<file path="src/rtl/instr_fetch_seq.sv">
// instr_fetch_seq: fetches a 16-bit instruction as two byte reads at PC, PC+1 via the address register file
module instr_fetch_seq (
  input  logic        clk,
  input  logic        rst,
  input  logic        start,
  input  logic        ir_ready,
  input  logic        mem_wait,
  input  logic [7:0]  mem_data,
  output logic [1:0]  arf_outb_sel,
  output logic [1:0]  arf_funsel,
  output logic [3:0]  arf_rsel,
  output logic        mem_rd,
  output logic [15:0] ir,
  output logic        ir_valid,
  output logic        busy
);
  typedef enum logic [2:0] {IDLE, ADDR_LO, READ_LO, ADDR_HI, READ_HI, DONE} state_t;
  state_t state, nxt;
  logic inc;
  always_ff @(posedge clk or posedge rst) begin
    if (rst) begin
      state <= IDLE;
      ir    <= '0;
    end else begin
      state <= nxt;
      if (state == READ_LO && !mem_wait) ir[7:0]  <= mem_data;
      if (state == READ_HI && !mem_wait) ir[15:8] <= mem_data;
    end
  end
  always_comb begin
    nxt = state;
    case (state)
      IDLE:    nxt = start ? ADDR_LO : IDLE;
      ADDR_LO: nxt = READ_LO;
      READ_LO: nxt = mem_wait ? READ_LO : ADDR_HI;
      ADDR_HI: nxt = READ_HI;
      READ_HI: nxt = mem_wait ? READ_HI : DONE;
      DONE:    nxt = ir_ready ? IDLE : DONE;
      default: nxt = IDLE;
    endcase
    mem_rd       = state == READ_LO || state == READ_HI;
    inc          = mem_rd && !mem_wait;
    arf_rsel     = inc ? 4'b1000 : 4'b0000;
    arf_funsel   = inc ? 2'b10 : 2'b01;
    arf_outb_sel = 2'b11;
    busy         = state != IDLE;
    ir_valid     = state == DONE;
  end
endmodule

</file>
<file path="config.mk">
export PLATFORM = asap7
export DESIGN_NAME = instr_fetch_seq
export DESIGN_NICKNAME = d
export VERILOG_FILES = /design/src/rtl/instr_fetch_seq.sv
export SDC_FILE = /design/constraint.sdc
export NUM_CORES = 1
export LEC_CHECK = 0
export ABC_AREA = 1
export BUFFER_PORTS_ARGS = -buffer_cell BUFx4_ASAP7_75t_R
export CAP_MARGIN = 20
export CORE_MARGIN = 1
export CORE_UTILIZATION = 50
export CORNER = WC
export CTS_BUF_LIST = BUFx4_ASAP7_75t_R BUFx8_ASAP7_75t_R
export DETAILED_ROUTE_END_ITERATION = 8
export PLACE_DENSITY = 0.87
export SLEW_MARGIN = 25
export SYNTH_ARGS = -nofsm -noshare
export SYNTH_HDL_FRONTEND = slang
export SYNTH_SLANG_ARGS = --single-unit
</file>
<file path="constraint.sdc">
# times in ps, capacitances in fF
create_clock -name clk -period 360 [get_ports clk]
set_input_delay 36 -clock clk [delete_from_list [all_inputs] [get_ports clk]]
set_output_delay 36 -clock clk [all_outputs]
set_load 5 [all_outputs]
</file>
==> impl_metrics.csv, run 1 <==
group,metric,value,unit
layout,postLayoutCellArea,23.2,sq um
critical_path,rrSetupSlack,10,ps
layout,fin_cells,225,
layout,area_delta_synth_final,47.1,%
logic_synthesis,ys_async_sr_fraction,100,%
placement,hpwl,246,um
power,p_clk_share,8.9,%
route,ant_nets,0,
critical_path,cp_top_family,"flip-flops",
power,peakVddDrop,10.2,mV
critical_path,cpMaxStageDelayCell,"DFFASRHQNx1",
run_status,violations,"negative setup slack",
critical_path,rr_worst_depth,7,
sta,worst_slack,-32.3,ps
route,drc,0,
power,sw_frac_of_total,45.2,%
critical_path,cp.required,324,ps
cts,clk_latency,74,ps
critical_path,slowest_delay,110,ps
sta,rsz0062_at_grt,"true",
route,drtPass1Iterations,2,
logic_synthesis,yosysMostFrequentCell,"OAI21x1",
route,wl,309,um
critical_path,crit_chain,"BUFx3 > NAND2x2 > NOR2x2 > OAI21x1 > INVx3 > BUFx6f",
route,top_layer_used,"M5",
logic_synthesis,synth.area.top_cells,"DFFASRHQNx1, OAI21x1, INVx1",
layout,final_nets,199,
placement,dp_cells,208,
critical_path,start_kind,"flop",
critical_path,cp.arrival,356,ps
placement,port_buffers,34,
critical_path,critPathKind,"reg -> out",
logic_synthesis,yosysWarnings,1,
power,power.internal,190,uW
cts,cts.sinks,19,
logic_synthesis,ys.flop_type,"DFFASRHQNx1",
logic_synthesis,synth_common_cells,"OAI21x1, INVx1, DFFASRHQNx1, BUFx2, NAND2x2",
floorplanning,io_pins,40,
placement,gp_congestion,0.502,
sta,skew,3.62,ps
logic_synthesis,yosysTopAreaCell,"DFFASRHQNx1",
hold_path,holdPathEnd,"ir[5]$_DFFE_PP0P_",
floorplanning,die_x,7.61,um
route,drt_iter0_markers,9,
layout,ff_latch_area,7.20,sq um
run_status,run_status,"finished with violations",
cts,root_buffer,"BUFx4",
placement,placed_area,21.3,sq um
route,route.m4.wl,40,um
sta,max_freq,2550,MHz
sta,hold_violations,0,
layout,drive_gt1_share,40.0,%
logic_synthesis,synth.yosys.seq_area_share,45.7,%
sta,finalCritPeriodShare,109,%
floorplanning,fp-row-count,20,
sta,drv_slew,0,
logic_synthesis,syn_area,15.7,sq um
sta,period_minus_slack,392,ps
power,power_per_cell_area,15000,nW/um^2
floorplanning,fp.coreArea,30.0,sq um
route,wl_per_cell,1.37,um
critical_path,critPathMaxFanout,3,
sta,relSlewSlack,53.6,%
global_route,grt_usage,7.09,%
layout,fin_util,77.1,%
floorplanning,initial_core_util,52.4,%
critical_path,timing.rr.start,"state[1]$_DFF_PP0_",
layout,diodes,0,
cts,cts_max_level,1,
global_route,grt_max_degree,17,
sta,setup-violations-final,5,
logic_synthesis,syn_inst,114,
power,p_leak,249,nW
hold_path,min_path_type,"in -> reg",
power,power_switching,157,uW
global_route,grt_pass1_vias,1185,
cts,clk_path_buf_depth,2,
job,drv_cap,0,
power,pwr-share-comb,66.3,%
logic_synthesis,synth_cell_types,21,
critical_path,critPathCaptureType,"primary output",
route,m3WireLength,151,um
global_route,grt_overflow,0,
global_route,grt_pass1_wl,520,um
floorplanning,die_area,57.9,sq um
cts,cts_buffers,3,
power,p_seq_share,24.8,%
logic_synthesis,yosysTopAreaCellShare,45.7,%
hold_path,min_path_cells,3,
hold_path,hold_start,"mem_data[5]",
sta,final.setup.tns,-144,ps
floorplanning,die_h,7.61,um
logic_synthesis,ys_ff_latch,19,
layout,multi_input_area,6.11,sq um
logic_synthesis,syn_avg_cell_area,0.138,sq um
layout,fillers,150,
sta,tightest_slew,149,ps
cts,clkSlewWorstSetupHoldPaths,33,ps
critical_path,path_buf_inv,3,
cts,tritoncts,"done",
route,vias,1166,
route,wl_m2,96,um
route,avgViaCountPerCell,5.18,
critical_path,r2r_end,"ir[14]$_DFFE_PP0P_",
[layout by cell type (no fill, tap or decap), drive strengths merged, types with 3 or more instances in the layout]
cell and instances:
NOR2 3, OAI21 34, INV 32, NAND2 8
DFFASRHQN 19, TIEHI 21, TIELO 3, BUF 59
[timing repair]
action | 4_1_cts | 5_1_grt
resized for setup | 12 | 6
endpoints found under the hold margin | 4 | 0
setup endpoints to repair | 6 | 10
setup buffers | 10 | 2
hold buffers | 1 | 0
pin swaps | 4 | 1
gates cloned | 0 | 0
[kinds of logic (layout without fill, tap and decap cells)]
logic type	Yosys count	after routing	synth area share, %
AOI/OAI and AO/OA	34	34	25.2
buffers and inverters	42	91	14.9
and+or+nand+nor	17	17	13.6
other	2	24	0.556
DFF	19	19	45.7
[power groups by stage]
stage	clock, mW	combinational [mW]	sequential [mW]
after floorplan	0	0.150	0.0898
final	0.0311	0.231	0.0863
after CTS	0.0307	0.229	0.0863
after global placement	0	0.202	0.0914
after global routing	0.0323	0.240	0.0874
after detailed placement	0	0.205	0.0919
[sequential cells by signal, summed over array words and instances (netlist names)]
signal / cells
ir: 16
state: 3
[worst max-delay path by stage]
stage,startpoint,to,slack [ps],cells after the start
after floorplan,state[2]$_DFF_PP0_,arf_funsel[1],-37,5
after global placement,state[2]$_DFF_PP0_,mem_rd,16,4
after detailed placement,state[2]$_DFF_PP0_,arf_rsel[3],7,6
after CTS,state[1]$_DFF_PP0_,arf_rsel[3],-39,6
after global routing,state[1]$_DFF_PP0_,arf_funsel[1],-46,6
final,state[1]$_DFF_PP0_,arf_funsel[1],-32,6
[final cells by class]
class | count | area share [%]
Sequential cell | 19 | 31.1
Multi-Input combinational cell | 51 | 26.4
Timing Repair Buffer | 55 | 24.5
Inverter | 32 | 6.67
Tap cell | 40 | 5.03
Tie cell | 24 | 4.53
Clock buffer | 4 | 1.76
[layer usage]
layer	GRT usage [%]	up-vias
M1	-	453
M7	0	-
M6	0	0
M4	3.60	26
M3	14.1	90
M5	3.25	0
M2	14.1	597
[metrics by stage]
stage / hold slack (ps) / setup slack (ps) / total power, mW
2_1_floorplan: 48.3 / -37.3 / 0.240
3_3_place_gp: 87.4 / 15.8 / 0.293
3_5_place_dp: 74.1 / 7.34 / 0.296
4_1_cts: 3.71 / -39.3 / 0.346
5_1_grt: 2.84 / -46.2 / 0.360
6_report: 3.19 / -32.3 / 0.348
[worst min-delay path: cells and delay by family]
family / cells / cell delay [ps]
buffers and inverters: 2 / 53
AO/OA/AOI/OAI: 1 / 15
Power figures use the tool's default switching activity.
==> run 2, diff against run 1 <==
Settings changed: CTS_BUF_LIST BUFx4_ASAP7_75t_R BUFx8_ASAP7_75t_R to default.
==> impl_metrics.csv, run 2 (synthesis results as in run 1) <==
group,metric,value,unit
sta,finalCritPeriodShare,109,%
floorplanning,die_x,7.61,um
power,power,340,uW
cts,root_buffer,"BUFx2",
run_status,violations,"negative setup slack",
sta,hold_violations,0,
sta,drv_slew,0,
power,peakVddDrop,9.33,mV
global_route,grt_pass1_vias,1177,
critical_path,r2r_end,"ir[14]$_DFFE_PP0P_",
layout,top_register,"ir",
hold_path,min_path_cells,3,
sta,relSlewSlack,53.9,%
floorplanning,die_area,57.9,sq um
layout,diodes,0,
layout,drive_gt1_share,39.7,%
global_route,grt_overflow,0,
sta,worst_slack,-31.7,ps
cts,clk_path_buf_depth,2,
sta,rsz0062_at_grt,"true",
layout,postLayoutCellArea,23.0,sq um
critical_path,cp.arrival,356,ps
layout,top_regs,"ir x16, state x3",
critical_path,rr_worst_depth,7,
placement,gp_congestion,0.502,
route,ant_nets,0,
placement,hpwl,246,um
cts,clkSlewWorstSetupHoldPaths,50,ps
layout,fin_cells,224,
route,wl,304,um
layout,area_delta_synth_final,45.9,%
floorplanning,initial_core_util,52.4,%
critical_path,critPathCaptureType,"primary output",
cts,cts_buffers,3,
critical_path,rrSetupSlack,6,ps
global_route,grt_usage,7.09,%
route,wl_m2,93,um
cts,tritoncts,"done",
layout,final_common_cell,"OAI21x1",
job,drv_cap,0,
route,route.m4.wl,37,um
route,drt_iter0_markers,3,
placement,placed_area,21.3,sq um
hold_path,hold_start,"mem_data[5]",
sta,tightest_slew,148,ps
floorplanning,die_h,7.61,um
floorplanning,io_pins,40,
sta,period_minus_slack,392,ps
sta,skew,4.82,ps
placement,port_buffers,34,
layout,largest_reg_flops,16,
route,vias,1155,
sta,max_freq,2550,MHz
floorplanning,fp-row-count,20,
run_status,run_status,"finished with violations",
cts,clk_latency,68,ps
route,avgViaCountPerCell,5.16,
global_route,grt_pass1_wl,515,um
critical_path,critPathKind,"reg -> out",
sta,final.setup.tns,-139,ps
route,wl_per_cell,1.36,um
sta,setup-violations-final,5,
cts,cts_max_level,1,
critical_path,timing.rr.start,"state[1]$_DFF_PP0_",
floorplanning,fp.coreArea,30.0,sq um
route,drc,0,
hold_path,min_path_type,"in -> reg",
hold_path,holdPathEnd,"ir[5]$_DFFE_PP0P_",
critical_path,critPathMaxFanout,3,
layout,most-common-layout-cells,"OAI21x1, BUFx4, INVx1",
power,p_leak,245,nW
global_route,grt_max_degree,17,
layout,final_nets,198,
route,drtPass1Iterations,2,
power,power_per_cell_area,14800,nW/um^2
cts,cts.sinks,19,
route,m3WireLength,151,um
placement,dp_cells,208,
critical_path,cp.required,324,ps
critical_path,start_kind,"flop",
[run 2: cell count changes in the layout (fill, tap and decap cells not counted)]
cell	previous run	this run
BUFx4	33	29
BUFx2	11	14
[run 2: critical path, stage by stage, from the launching register on]
cell	delay, ps
DFFASRHQNx1	116
BUFx3	43
NAND2x2	20
NOR2x2	19
OAI21x1	36
INVx3	21
BUFx6f	32
[run 2: routing by layer]
| layer | global-route usage (%) | share of wire [%] |
|---|---|---|
| M2 | 13.7 | 31 |
| M3 | 14.3 | 50 |
| M6 | 0 | 0 |
| M5 | 3.90 | 7.2 |
| M4 | 3.18 | 12 |
| M7 | 0 | 0 |
[run 2: area by class of cell]
cell class	count	area [sq um]
multi-input cells	51	6.11
inverters	32	1.55
well taps	40	1.17
fillers	152	7.06
clock buffers	4	0.292
repair buffers	54	5.61
tie cells	24	1.05
flip-flops and latches	19	7.20
[run 2: worst max-delay path by stage]
stage                                  start       endpoint  slack, ps
after detailed placement  state[2]$_DFF_PP0_    arf_rsel[3]          7
after global routing      state[1]$_DFF_PP0_  arf_funsel[1]        -48
final                     state[1]$_DFF_PP0_    arf_rsel[3]        -32
after global placement    state[2]$_DFF_PP0_         mem_rd         16
after CTS                 state[1]$_DFF_PP0_    arf_rsel[3]        -39
after floorplan           state[2]$_DFF_PP0_  arf_funsel[1]        -37
[run 2: stage by stage]
step	util, %	hold slack [ps]	setup slack [ps]
5_1_grt	76.5	1.10	-47.7
3_5_place_dp	70.9	74.1	7.34
3_3_place_gp	70.0	87.4	15.8
6_report	76.5	4.35	-31.7
4_1_cts	75.5	4.04	-39.0
2_1_floorplan	-	48.3	-37.3
[run 2: repair_timing]
action,CTS,global route
setup buffers,9,2
hold endpoints to repair,4,0
hold buffers,1,0
endpoints found under the setup margin,5,10
pin swaps,4,1
gates resized for setup,12,6
[run 2: power breakdown]
| group | switching, mW | internal [mW] | total (mW) |
|---|---|---|---|
| Combinational | 0.135 | 0.0949 | 0.230 |
| Clock | 0.0150 | 0.00881 | 0.0238 |
| Sequential | 0.00699 | 0.0790 | 0.0860 |
